$ cat config.mk
export PLATFORM = asap7
export DESIGN_NAME = mem_access_seq
export DESIGN_NICKNAME = d
export VERILOG_FILES = /design/src/rtl/mem_access_seq.sv
export SDC_FILE = /design/constraint.sdc
export NUM_CORES = 1
export LEC_CHECK = 0
export BUFFER_PORTS_ARGS = -buffer_cell BUFx2_ASAP7_75t_R
export CAP_MARGIN = 20
export CORE_ASPECT_RATIO = 1.75
export CORE_MARGIN = 2
export CORE_UTILIZATION = 60
export CORNER = BC
export DETAILED_ROUTE_END_ITERATION = 12
export MAX_ROUTING_LAYER = M5
export PLACE_DENSITY = 0.85
export SYNTH_ARGS = -nofsm -noshare
export SYNTH_HDL_FRONTEND = slang
export SYNTH_SLANG_ARGS = --single-unit
$ cat constraint.sdc
# times in ps, capacitances in fF
create_clock -name clk -period 375 [get_ports clk]
set_input_delay 37.5 -clock clk [delete_from_list [all_inputs] [get_ports clk]]
set_output_delay 37.5 -clock clk [all_outputs]
set_load 3 [all_outputs]
$ cat src/rtl/mem_access_seq.sv
// mem_access_seq: breaks one CPU load/store of 1, 2, 4 or 8 bytes into single-byte cycles on a
// byte-wide memory port with a 1-cycle registered read. Memory order is big-endian: the lowest
// address holds the most significant byte.
//
// Ports:
//   clk, rst_n       clock, asynchronous active-low reset
//   req              request strobe, accepted only while ready=1
//   write            1=store, 0=load
//   size             0=1B, 1=2B, 2=4B, 3=8B
//   sext             sign-extend a load result (size<3 only)
//   addr             byte base address
//   wdata            store data, right-aligned
//   ready            high in IDLE
//   done             one-cycle completion pulse
//   err              misalignment flag, valid with done
//   rdata            load result, right-aligned
//   mem_addr         byte address to memory
//   mem_write        byte write enable to memory
//   mem_data_in      byte written to memory
//   mem_data_out     byte read from memory, valid the cycle after mem_addr
module mem_access_seq #(
   parameter int unsigned ADDR_W = 15,
   parameter int unsigned DATA_W = 64
) (
   input  logic              clk,
   input  logic              rst_n,
   input  logic              req,
   input  logic              write,
   input  logic [1:0]        size,
   input  logic              sext,
   input  logic [ADDR_W-1:0] addr,
   input  logic [DATA_W-1:0] wdata,
   output logic              ready,
   output logic              done,
   output logic              err,
   output logic [DATA_W-1:0] rdata,
   output logic [ADDR_W-1:0] mem_addr,
   output logic              mem_write,
   output logic [7:0]        mem_data_in,
   input  logic [7:0]        mem_data_out
);

   typedef enum logic [1:0] {StIdle, StLoad, StStore} state_e;

   state_e              state_q, state_d;
   logic [3:0]          cnt_q, cnt_d;
   logic [ADDR_W-1:0]   base_q, base_d;
   logic [1:0]          size_q, size_d;
   logic                sext_q, sext_d;
   logic [DATA_W-1:0]   sreg_q, sreg_d;
   logic [DATA_W-1:0]   acc_q, acc_d;
   logic                done_q, done_d;
   logic                err_q, err_d;
   logic [DATA_W-1:0]   rdata_q, rdata_d;

   logic [3:0]          n_q;
   logic                misaligned;
   logic [DATA_W-1:0]   acc_shift;

   // Zero- or sign-extend the low 8N bits of an accumulated load.
   function automatic logic [DATA_W-1:0] extend(input logic [DATA_W-1:0] v,
                                                 input logic [1:0] sz, input logic sx);
      logic [DATA_W-1:0] r;
      unique case (sz)
         2'd0:    r = {{56{sx & v[7]}},  v[7:0]};
         2'd1:    r = {{48{sx & v[15]}}, v[15:0]};
         2'd2:    r = {{32{sx & v[31]}}, v[31:0]};
         default: r = v;
      endcase
      return r;
   endfunction

   assign n_q       = 4'd1 << size_q;
   assign acc_shift = {acc_q[DATA_W-9:0], mem_data_out};

   always_comb begin
      unique case (size)
         2'd0:    misaligned = 1'b0;
         2'd1:    misaligned = addr[0];
         2'd2:    misaligned = |addr[1:0];
         default: misaligned = |addr[2:0];
      endcase
   end

   always_comb begin
      state_d = state_q;
      cnt_d   = cnt_q;
      base_d  = base_q;
      size_d  = size_q;
      sext_d  = sext_q;
      sreg_d  = sreg_q;
      acc_d   = acc_q;
      done_d  = 1'b0;
      err_d   = err_q;
      rdata_d = rdata_q;

      unique case (state_q)
         StIdle: begin
            if (req) begin
               if (misaligned) begin
                  done_d = 1'b1;
                  err_d  = 1'b1;
               end else begin
                  base_d = addr;
                  size_d = size;
                  cnt_d  = 4'd0;
                  if (write) begin
                     // Left-justify so the most significant used byte leaves first.
                     unique case (size)
                        2'd0:    sreg_d = wdata << 56;
                        2'd1:    sreg_d = wdata << 48;
                        2'd2:    sreg_d = wdata << 32;
                        default: sreg_d = wdata;
                     endcase
                     state_d = StStore;
                  end else begin
                     sext_d  = sext;
                     acc_d   = '0;
                     state_d = StLoad;
                  end
               end
            end
         end

         StLoad: begin
            // Byte requested at cnt-1 arrives now.
            if (cnt_q != 4'd0) acc_d = acc_shift;
            if (cnt_q == n_q) begin
               state_d = StIdle;
               cnt_d   = 4'd0;
               done_d  = 1'b1;
               err_d   = 1'b0;
               rdata_d = extend(acc_shift, size_q, sext_q);
            end else begin
               cnt_d = cnt_q + 4'd1;
            end
         end

         StStore: begin
            sreg_d = sreg_q << 8;
            if (cnt_q == n_q - 4'd1) begin
               state_d = StIdle;
               cnt_d   = 4'd0;
               done_d  = 1'b1;
               err_d   = 1'b0;
            end else begin
               cnt_d = cnt_q + 4'd1;
            end
         end

         default: state_d = StIdle;
      endcase
   end

   always_ff @(posedge clk or negedge rst_n) begin
      if (!rst_n) begin
         state_q <= StIdle;
         cnt_q   <= 4'd0;
         base_q  <= '0;
         size_q  <= 2'd0;
         sext_q  <= 1'b0;
         sreg_q  <= '0;
         acc_q   <= '0;
         done_q  <= 1'b0;
         err_q   <= 1'b0;
         rdata_q <= '0;
      end else begin
         state_q <= state_d;
         cnt_q   <= cnt_d;
         base_q  <= base_d;
         size_q  <= size_d;
         sext_q  <= sext_d;
         sreg_q  <= sreg_d;
         acc_q   <= acc_d;
         done_q  <= done_d;
         err_q   <= err_d;
         rdata_q <= rdata_d;
      end
   end

   always_comb begin
      mem_addr    = '0;
      mem_write   = 1'b0;
      mem_data_in = 8'd0;
      if (state_q == StStore) begin
         mem_addr    = base_q + ADDR_W'(cnt_q);
         mem_write   = 1'b1;
         mem_data_in = sreg_q[DATA_W-1 -: 8];
      end else if (state_q == StLoad && cnt_q < n_q) begin
         mem_addr = base_q + ADDR_W'(cnt_q);
      end
   end

   assign ready = (state_q == StIdle);
   assign done  = done_q;
   assign err   = err_q;
   assign rdata = rdata_q;

endmodule

== Yosys cells after proc, flatten, opt, wreduce, memory -nomap -nowiden ==
Cells that the tools add are included.

* Register bits after elaboration: 210
* Bits of input ports: 94
* Output and inout port bits: 91
* Logic and storage cells: 91

* $add $sub $neg: 3
* $lt $le $gt $ge: 1
* Eq/ne operators: 16
* Shift-type cells: 1
* Multiplexer cells: 37
* Bitwise logic cells: 5
* Reductions and logical operators: 18

{| class="wikitable"
|+ Operators by type and width
! kind !! count
|-
| 64-bit case mux with 3 select lines || 2
|-
| 56-bit two-way mux || 4
|-
| 64-bit two-way mux || 3
|-
| 64-bit case mux with 2 select lines || 1
|-
| 56-bit case mux with 2 select lines || 1
|-
| 15-bit two-way mux || 2
|-
| 4-bit two-way mux || 4
|-
| 15-bit by 4-bit adder with 15-bit output || 1
|-
| 2-bit != test, second input constant || 7
|-
| 4-bit case mux with 3 select lines || 1
|-
| 4-bit AND reduction || 3
|-
| 2-bit two-way mux || 5
|-
| 5-bit AND reduction || 2
|-
| 1-bit two-way mux || 9
|-
| 1-bit case mux with 3 select lines || 3
|-
| 4-bit == test || 2
|-
| 8-bit two-way mux || 1
|-
| 2-bit by 1-bit == test with 1-bit output, second input constant || 3
|-
| 2-bit == test, second input constant || 3
|-
| 2-bit logical NOT || 3
|-
| 2-bit case mux with 3 select lines || 1
|-
| 3-bit AND reduction || 2
|-
| 4-bit by 1-bit adder with 4-bit output, second input constant || 1
|-
| 4-bit < comparator || 1
|-
| 12 further kinds || 16
|}

== Longest topological paths before layout ==
Gate-level depths: netlist of the first run.

* Depth in word-level cells: 6
* Depth in mapped cells: 9
* Mapped depth without buffers: 8

== Worst setup path before layout of the first run ==
OpenSTA, ideal clock, no wires.

* Path kind: register to output
* Start: reg cnt_q[0]
* End: out mem_addr[14]
* Arrival time: 241.8 ps
* Data required time: 337.5 ps
* Path slack: 95.7 ps
* Stages on the path, launching flop included: 10
* Path buffers: 1
* Path through: DFFASRHQNx1 > BUFx6f > OR2x2 > FAx1 > INVx1 > MAJx2 > MAJx2 > OR4x1 > XOR2x2 > AND2x2

* Longest elaborated chain between the ends: 4
* Elaborated cells between the ends (all ways): 5
* Those cells by class: 1 x add/sub; 1 x order compare; 2 x mux; 1 x reduce/logical

{| class="wikitable"
|+ Ends and longest elaborated chain
! item !! RTL line !! text
|-
| start, declared || 46 || <nowiki>logic [3:0] cnt_q, cnt_d;</nowiki>
|-
| start signal, assigned || 169 || <nowiki>cnt_q <= cnt_d;</nowiki>
|-
| branches (longest 3 deep; another with 15-bit by 4-bit adder with 15-bit output) || -- ||
|-
| 15-bit two-way mux (*) || 185 || <nowiki>if (state_q == StStore) begin</nowiki>
|-
| end, declared || 37 || <nowiki>output logic [ADDR_W-1:0] mem_addr,</nowiki>
|}

Mark *: on every way between the ends.

== Worst setup path in the final report of the first run ==
* Start: reg cnt_q[1]
* End: out mem_addr[8]

The elaborated chain is that of the path after synthesis.

==> out/metrics.cfg, run 1 <==
[pwr]
p_leak_nw=87.3
p_total_mw=4.41
peakVddDrop_v=0.00727
power.density_nw_per_um2=22900

[place]
gp_congestion=0.661
hpwl_um=2820
io_buffers=184

[route]
drtIter0Drc=333
ant_nets=0
num_vias=11700
drt-total-wl_um=3700
drtPass1Iterations=4
via_per_inst=7.04
drc=0
wl_per_cell_um=2.24

[cts]
htree_num_levels=1
post_cts_resized=0
cts_tree=done
clk_latency_ps=61
cts.sinks=210
cts_max_path_buffers=3
numCtsBuffers=11
cts-root-buf=BUFx8
cts.clk_slew.worst_paths_ps=16

[floorplan]
core.rowCount=80
die_w_um=16.5
ioPinCount=185
start_util_pct=61.1
coreArea_um2=268
die-area_um2=427
chipHeight_um=25.9

[job]
max_cap_violations=0

[timing]
setup_violations=0
worst_pin_slew_ps=213
drv_slew=0
skew_ps=6.22
setup_tns_ps=0
max_freq_mhz=2790
fin_crit_sh_pct=95.7
slew_headroom_pct=33.5
whs_ps=-0.652
hold_violations=3
rsz0062_at_grt=false
fin_crit_ps=359

[worst_setup_path]
crit_family=adder cells
start_kind=flip-flop
cp_cell_sequence=FAx1 > INVx1 > MAJx2 > MAJx2 > OR3x1 > XOR2x2 > AND2x2 > BUFx2
crit_required_ps=338
cpPeakStageDelay_ps=73
critPathSlowestCell=DFFASRHQNx1
cpMostUsedCell=MAJx2
critical_path_class=flip-flop to output pin
r2r_cells=6
path_depth=8
cp_max_fo=11
crit_path_end_kind=output pin
crit_buf_inv=2
arrival_ps=321

[yosys]
ys.flop_type=DFFASRHQNx1
netlist_area_um2=164
yosys-top-cells-area=DFFASRHQNx1, OAI21x1, OA21x2, NAND2x1, INVx1
yosysWarnings=1
synth_top_area_share_pct=48.6
syn_avg_cell_area_um2=0.147
synth_cell_type_count=38
synth.largest_area_cell=DFFASRHQNx1
ys_seq_elements=210
syn_inst=1112
ys_seq_area_share_pct=48.6
synth_commonest_cells=DFFASRHQNx1, INVx1, OA21x2
synth_most_common_cell=DFFASRHQNx1
async_reset_ff_share_pct=100

[cells_and_area]
area_delta_synth_final_pct=17.5
n_antenna_cell=0
drive_gt1_share_pct=31.4
nets=1587

[grt]
grt_overflow=0
track_usage_pct=13.5
grt_pass1_wl_um=5740
grt_max_degree=79
grt_pass1_vias=10600

[outcome]
violations=hold timing
status=complete, but fails checks

[worst_hold_path]
hold_class=primary input to async pin

==> final cells by class <==
cell class / count / area (µm²)
Clock buffer: 12 / 3.27
Clock inverter: 5 / 0.671
Fill cell: 1361 / 75.7
Inverter: 145 / 6.42
Multi-Input combinational cell: 667 / 70.0
Sequential cell: 210 / 79.6
Tap cell: 160 / 4.67
Tie cell: 210 / 9.19
Timing Repair Buffer: 247 / 18.8
==> power breakdown <==
part	leakage, nW	switching (mW)	internal (mW)
sequential	23.6	0.299	1.28
clock	3.57	0.288	0.254
combinational	60.2	1.21	1.07
==> repair_timing <==
item | in CTS | in global routing
hold buffers | 39 | 0
hold endpoints to repair | 39 | 0
setup buffers | 0 | 0
==> stage by stage <==
step | setup WS (ps) | instance area [µm²] | instances | utilization, % | hold slack [ps]
2_1_floorplan | 95.7 | 173 | 1321 | - | 20.6
3_3_place_gp | 85.2 | 186 | 1600 | 69.3 | 38.5
3_5_place_dp | 81.6 | 186 | 1600 | 69.3 | 38.8
4_1_cts | 13.8 | 193 | 1656 | 71.8 | 0.0353
5_1_grt | 4.14 | 193 | 1656 | 71.8 | 0.664
6_report | 16.1 | 193 | 1656 | 71.8 | -0.652
==> state kept, by name, summed over array words and instances (netlist names) <==
signal / count
err: 1
cnt_q: 4
size_q: 2
state_q: 2
sext_q: 1
done: 1
acc_q: 56
rdata: 64
base_q: 15
sreg_q: 64
==> final timing paths <==
check                      slack, ps          end  startpoint
max                               16  mem_addr[8]    cnt_q[1]
min                             -0.7    rdata[61]       rst_n
min in group clk                   2    sreg_q[5]    wdata[5]
max in group asynchronous        247     acc_q[8]       rst_n
min reg2reg                       39   sreg_q[49]  sreg_q[49]
max reg2reg                       64   sreg_q[55]  state_q[0]
==> logic make-up after synthesis <==
group | share of synthesized area (%)
compound gates | 26.8
simple gates | 14.5
buf+inv | 8.73
flops | 48.6
xor+xnor | 0.978
fa+ha+maj | 0.445
other cells | 0.0267
==> cells in the final DEF (no fill, tap or decap), types with 5 or more instances in the layout <==
cell type	instances
NAND2x1	103
XOR2x2	6
TIEHIx1	210
INVx2	5
NOR2x1	29
AO21x1	59
INVx1	140
BUFx6f	7
BUFx16f	8
AO222x2	11
AO221x1	29
OA21x2	106
OAI21x1	99
OA211x2	40
BUFx2	222
AOI22x1	9
BUFx3	17
AND3x1	33
AOI21x1	23
OR3x1	68
DFFASRHQNx1	210
AND2x2	18
==> layer usage <==
metal / vias up / global-route usage, % / wire length (µm)
M1: 4308 / - / -
M2: 6406 / 21.5 / 1120
M3: 837 / 23.2 / 2010
M4: 107 / 3.37 / 467
M5: 0 / 1.79 / 106
M6: 0 / - / 0
M7: - / - / 0
(Power assumes the default switching activity.)
==> run 2: changes to the inputs <==
==> config.mk (replaced) <==
export PLATFORM = asap7
export DESIGN_NAME = mem_access_seq
export DESIGN_NICKNAME = d
export VERILOG_FILES = /design/src/rtl/mem_access_seq.sv
export SDC_FILE = /design/constraint.sdc
export NUM_CORES = 1
export LEC_CHECK = 0
export CAP_MARGIN = 20
export CORE_ASPECT_RATIO = 1.75
export CORE_MARGIN = 2
export CORE_UTILIZATION = 60
export CORNER = BC
export DETAILED_ROUTE_END_ITERATION = 12
export DONT_BUFFER_PORTS = 1
export PLACE_DENSITY = 0.79
export SYNTH_ARGS = -nofsm -noshare
export SYNTH_HDL_FRONTEND = slang
export SYNTH_SLANG_ARGS = --single-unit
==> run 2 against run 1 <==
Compared with the run above: the run now ends clean; cell count decreased by 5.1%; sequential share of layout area is 1.2 points higher; routed wire length up 5.6%; sequential cell count is the same; global-route usage is 2.7 points lower; first-iteration DRC count rose by 20%; count of clock-buffer cells in the layout rose by 3; critical path type unchanged; highest routed layer is now M7.
==> out/metrics.cfg, run 2 (synthesized netlist as in run 1, its figures left out) <==
[outcome]
status=finished clean

[cells_and_area]
area_delta_synth_final_pct=14.3
finish.instance_area_um2=187  ; -2.7%
drive_gt1_share_pct=27.3  ; -4.1 points
n_antenna_cell=0  ; unchanged
layout.cells.non_filler=1572  ; -5.1%
nets=1501  ; -5.4%
final_cell_mix=DFFASRHQNx1, TIEHIx1, INVx1, BUFx2, OA21x2
fin_util_pct=69.8  ; -2.0 points

[timing]
worst_slack_ps=24.9  ; +8.79 ps
rsz0062_at_grt=false
worst_pin_slew_ps=193  ; -19.9 ps
setup_tns_ps=0  ; unchanged
max_freq_mhz=2860  ; +2.5%
setup_violations=0  ; unchanged
drv_slew=0  ; unchanged
slew_headroom_pct=39.7  ; +6.2 points
fin_crit_sh_pct=93.4  ; -2.3 points
whs_ps=1.52  ; +2.17 ps
skew_ps=5.60  ; -0.614 ps
hold_violations=0  ; -3
fin_crit_ps=350  ; -8.79 ps

[floorplan]
ioPinCount=185  ; unchanged
die_w_um=16.5  ; unchanged
coreArea_um2=268  ; unchanged
core.rowCount=80  ; unchanged
die-area_um2=427  ; unchanged
start_util_pct=61.1  ; unchanged
chipHeight_um=25.9  ; unchanged

[worst_setup_path]
r2r_setup_slack_ps=69  ; +5 ps
crit_buf_inv=1  ; -1
cp_cell_sequence=FAx1 > INVx1 > MAJx2 > MAJx2 > OR3x1 > XOR2x2 > AND2x2
critPathSlowestCell=DFFASRHQNx1
r2r_start=size_q[0]
arrival_ps=313  ; -9 ps
crit_family=adder cells
critical_path_class=flip-flop to output pin
r2r_cells=7  ; +1
cpPeakStageDelay_ps=74  ; about the same
crit_path_end_kind=output pin
cpMostUsedCell=MAJx2
crit_required_ps=338  ; about the same
r2r-end=rdata[31]
start_kind=flip-flop
cp_max_fo=11  ; unchanged

[place]
io_buffers=0  ; -100%
dp_slack_ps=93.6  ; +12.0 ps
hpwl_um=2700  ; -4.0%
placed_cell_area_um2=172  ; -7.6%
gp_congestion=0.591  ; -11%
post-place-cells=1410  ; -12%

[grt]
grt_pass1_vias=10600  ; +0.45%
track_usage_pct=10.7  ; -2.7 points
grt_max_degree=211  ; +170%
grt_pass1_wl_um=5900  ; +2.7%
grt_overflow=0  ; unchanged

[cts]
cts_tree=done
cts.clk_slew.worst_paths_ps=16  ; about the same
clk_latency_ps=62  ; about the same
numCtsBuffers=12  ; +1
htree_num_levels=1  ; unchanged
cts-root-buf=BUFx8
cts.sinks=210  ; unchanged
cts_max_path_buffers=3  ; unchanged

[route]
drtIter0Drc=399  ; +20%
num_vias=11800  ; +1.2%
ant_nets=0  ; unchanged
drc=0  ; unchanged
drtPass1Iterations=4  ; unchanged
wl_per_cell_um=2.49  ; +11%
via_per_inst=7.51  ; +6.6%
drt-total-wl_um=3910  ; +5.6%

[worst_hold_path]
hold_class=primary input to flip-flop
worstHoldEndpoint=sreg_q[17]
hp-start=wdata[17]
hold_depth=3

[pwr]
p_total_mw=4.35  ; -1.4%
power.density_nw_per_um2=23200  ; +1.3%
p_leak_nw=84.5  ; -3.3%
peakVddDrop_v=0.00757  ; +4.2%

[job]
max_cap_violations=0  ; unchanged

==> run 2: worst max path at each step <==
stage	startpoint	end	slack (ps)	cells after the start
floorplan	cnt_q[0]	mem_addr[14]	96	9
global placement	cnt_q[1]	mem_addr[14]	96	7
detailed placement	cnt_q[1]	mem_addr[14]	94	7
CTS	cnt_q[1]	mem_addr[14]	26	7
global route	cnt_q[1]	mem_addr[11]	17	7
finish	cnt_q[1]	mem_addr[11]	25	7
==> run 2: layout make-up <==
class	count	area, µm²
fill	1404	80.9
sequential	210	79.6
multi-input combinational	667	70.0
timing repair buffer	160	12.8
tie	210	9.19
inverter	145	6.42
tap	160	4.67
clock buffer	15	4.04
clock inverter	5	0.685
==> run 2: layer usage <==
metal | GRT usage, % | wire length (µm) | vias up
M1 | - | - | 4138
M2 | 21.5 | 1110 | 6495
M3 | 23.0 | 2020 | 990
M4 | 4.21 | 564 | 161
M5 | 3.51 | 198 | 8
M6 | 0 | 1 | 8
M7 | 0.418 | 16 | -
==> run 2: timing repair <==
item / CTS / global route
hold endpoints to repair: 295 / 51
hold buffers: 133 / 7
setup buffers: 0 / 0
==> run 2: worst reg2reg max path, stage delays in order, from the launching register on <==
cell and delay (ps):
DFFASRHQNx1 77, INVx1 26, AND3x1 21, OA21x2 20, OAI21x1 26, BUFx6f 34
NAND2x1 69, OA21x2 19
==> run 2: power breakdown <==
group          internal (mW)  total (mW)  switching (mW)
Combinational          0.974        2.15            1.18
Sequential              1.28        1.58           0.297
Clock                  0.310       0.612           0.301
==> run 3: changes to the inputs <==
--- a/config.mk
+++ b/config.mk
@@ -13,6 +13,7 @@
 export DETAILED_ROUTE_END_ITERATION = 12
 export DONT_BUFFER_PORTS = 1
 export PLACE_DENSITY = 0.79
+export RECOVER_POWER = 50
 export SYNTH_ARGS = -nofsm -noshare
 export SYNTH_HDL_FRONTEND = slang
 export SYNTH_SLANG_ARGS = --single-unit
==> run 3 against run 2 <==
Compared with the run above: the flow now finishes with violations (slew limit); power barely moved; sequential share of layout area rose by 0.14 points; critical path depth did not move; clock power barely moved; via count barely moved; critical endpoint unchanged; cell count did not move; register-to-register slack got worse by 7 ps; global-route usage did not move; cell area fell by 0.32%; largest cell class unchanged; sequential cell count did not move; utilization fell by 0.22 points; routed wire length barely moved.
==> out/metrics.cfg, run 3 (synthesized netlist as in run 1, its figures left out) <==
[pwr]
p_leak_nw=83.8  ; -0.80%
power.density_nw_per_um2=23300  ; +0.30%
p_total_mw=4.35  ; about the same
peakVddDrop_v=0.00759  ; +0.24%

[cts]
cts_hold_buf=133  ; unchanged
clk_latency_ps=65  ; +3 ps
htree_num_levels=1  ; unchanged
postCtsSetupRepairBufs=0  ; unchanged
numCtsBuffers=12  ; unchanged
cts_max_path_buffers=3  ; unchanged
cts_tree=done
cts.sinks=210  ; unchanged
cts-root-buf=BUFx8
cts.clk_slew.worst_paths_ps=17  ; about the same

[floorplan]
die-area_um2=427  ; unchanged
ioPinCount=185  ; unchanged
start_util_pct=61.1  ; unchanged
die_w_um=16.5  ; unchanged
chipHeight_um=25.9  ; unchanged
core.rowCount=80  ; unchanged
coreArea_um2=268  ; unchanged

[route]
drtIter0Drc=406  ; +1.8%
num_vias=11800  ; +0.034%
wl_per_cell_um=2.49  ; about the same
drc=0  ; unchanged
drt-total-wl_um=3910  ; about the same
ant_nets=0  ; unchanged
drtPass1Iterations=4  ; unchanged
via_per_inst=7.51  ; about the same

[cells_and_area]
fin_util_pct=69.6  ; -0.22 points
final_cell_mix=DFFASRHQNx1, TIEHIx1, BUFx2
area_delta_synth_final_pct=13.9
nets=1501  ; unchanged
drive_gt1_share_pct=27.3  ; unchanged
n_antenna_cell=0  ; unchanged

[worst_setup_path]
crit_path_end_kind=output pin
r2r_setup_slack_ps=62  ; -7 ps
critical_path_class=flip-flop to output pin
arrival_ps=313  ; about the same
cp_cell_sequence=FAx1 > INVx1 > MAJx2 > MAJx2 > OR3x1 > XOR2x2 > AND2x2
start_kind=flip-flop
r2r-end=rdata[31]
crit_required_ps=338  ; about the same
cpPeakStageDelay_ps=74  ; about the same
cp_max_fo=11  ; unchanged
critPathSlowestCell=DFFASRHQNx1
cpMostUsedCell=MAJx2
r2r_start=size_q[0]
r2r_cells=7  ; unchanged

[place]
hpwl_um=2700  ; unchanged
gp_congestion=0.591  ; unchanged
io_buffers=0  ; unchanged

[timing]
fin_crit_ps=350  ; +0.234 ps
whs_ps=1.31  ; -0.214 ps
slew_headroom_pct=-13.8  ; -54 points
worst_pin_slew_ps=364  ; +171 ps
skew_ps=7.80  ; +2.20 ps
rsz0062_at_grt=false
hold_violations=0  ; unchanged
max_freq_mhz=2850  ; about the same
setup_tns_ps=0  ; unchanged
drv_slew=62  ; +62
fin_crit_sh_pct=93.4  ; about the same
setup_violations=0  ; unchanged

[grt]
grt_pass1_vias=10600  ; unchanged
track_usage_pct=10.7  ; unchanged
grt_pass1_wl_um=5900  ; unchanged
grt_max_degree=211  ; unchanged
grt_overflow=0  ; unchanged

[outcome]
violations=slew limit
status=complete, but fails checks

[worst_hold_path]
hold_depth=3  ; unchanged
hold_class=primary input to flip-flop
hp-start=wdata[17]
worstHoldEndpoint=sreg_q[17]

[job]
max_cap_violations=0  ; unchanged

[run 3: critical path, delay by kind of cell, from the launching register on]
kind	cells	cell delay (ps)
XOR/XNOR	1	27
adder cells (fa/ha/maj)	3	84
buffers and inverters	1	12
flip-flops	1	74
AND/OR/NAND/NOR	2	49
[run 3: routing by layer]
| layer | routed length (µm) | share of wire [%] | GRT usage (%) |
|---|---|---|---|
| M2 | 1110 | 28 | 21.5 |
| M3 | 2030 | 52 | 23.0 |
| M4 | 556 | 14 | 4.21 |
| M5 | 198 | 5.1 | 3.51 |
| M6 | 2 | 0.051 | 0 |
| M7 | 16 | 0.41 | 0.418 |
[run 3: worst max path at each step]
stage          cells after the start           end  startpoint  slack [ps]
4_1_cts                            7  mem_addr[14]    cnt_q[1]          26
3_5_place_dp                       7  mem_addr[14]    cnt_q[1]          94
5_1_grt                            7  mem_addr[11]    cnt_q[1]          17
3_3_place_gp                       7  mem_addr[14]    cnt_q[1]          96
2_1_floorplan                      9  mem_addr[14]    cnt_q[0]          96
6_report                           7  mem_addr[11]    cnt_q[1]          25
[run 3: layout make-up]
type	instances	area, µm²
Tap cell	160	4.67
Fill cell	1408	81.5
Tie cell	210	9.19
Timing Repair Buffer	160	12.2
Sequential cell	210	79.6
Clock inverter	5	0.685
Clock buffer	15	4.04
Multi-Input combinational cell	667	70.0
Inverter	145	6.42
[run 3: where the power goes]
group / switching (mW) / leakage, nW / internal (mW)
sequential: 0.297 / 23.6 / 1.29
combinational: 1.18 / 55.9 / 0.972
clock: 0.302 / 4.35 / 0.310
[run 3: through the flow]
| stage | area, µm² | setup WS [ps] | std cells |
|---|---|---|---|
| 5_1_grt | 187 | 17.4 | 1572 |
| 3_5_place_dp | 172 | 93.6 | 1410 |
| 6_report | 187 | 24.6 | 1572 |
| 3_3_place_gp | 172 | 95.8 | 1410 |
| 2_1_floorplan | 173 | 95.7 | 1321 |
| 4_1_cts | 186 | 26.3 | 1563 |
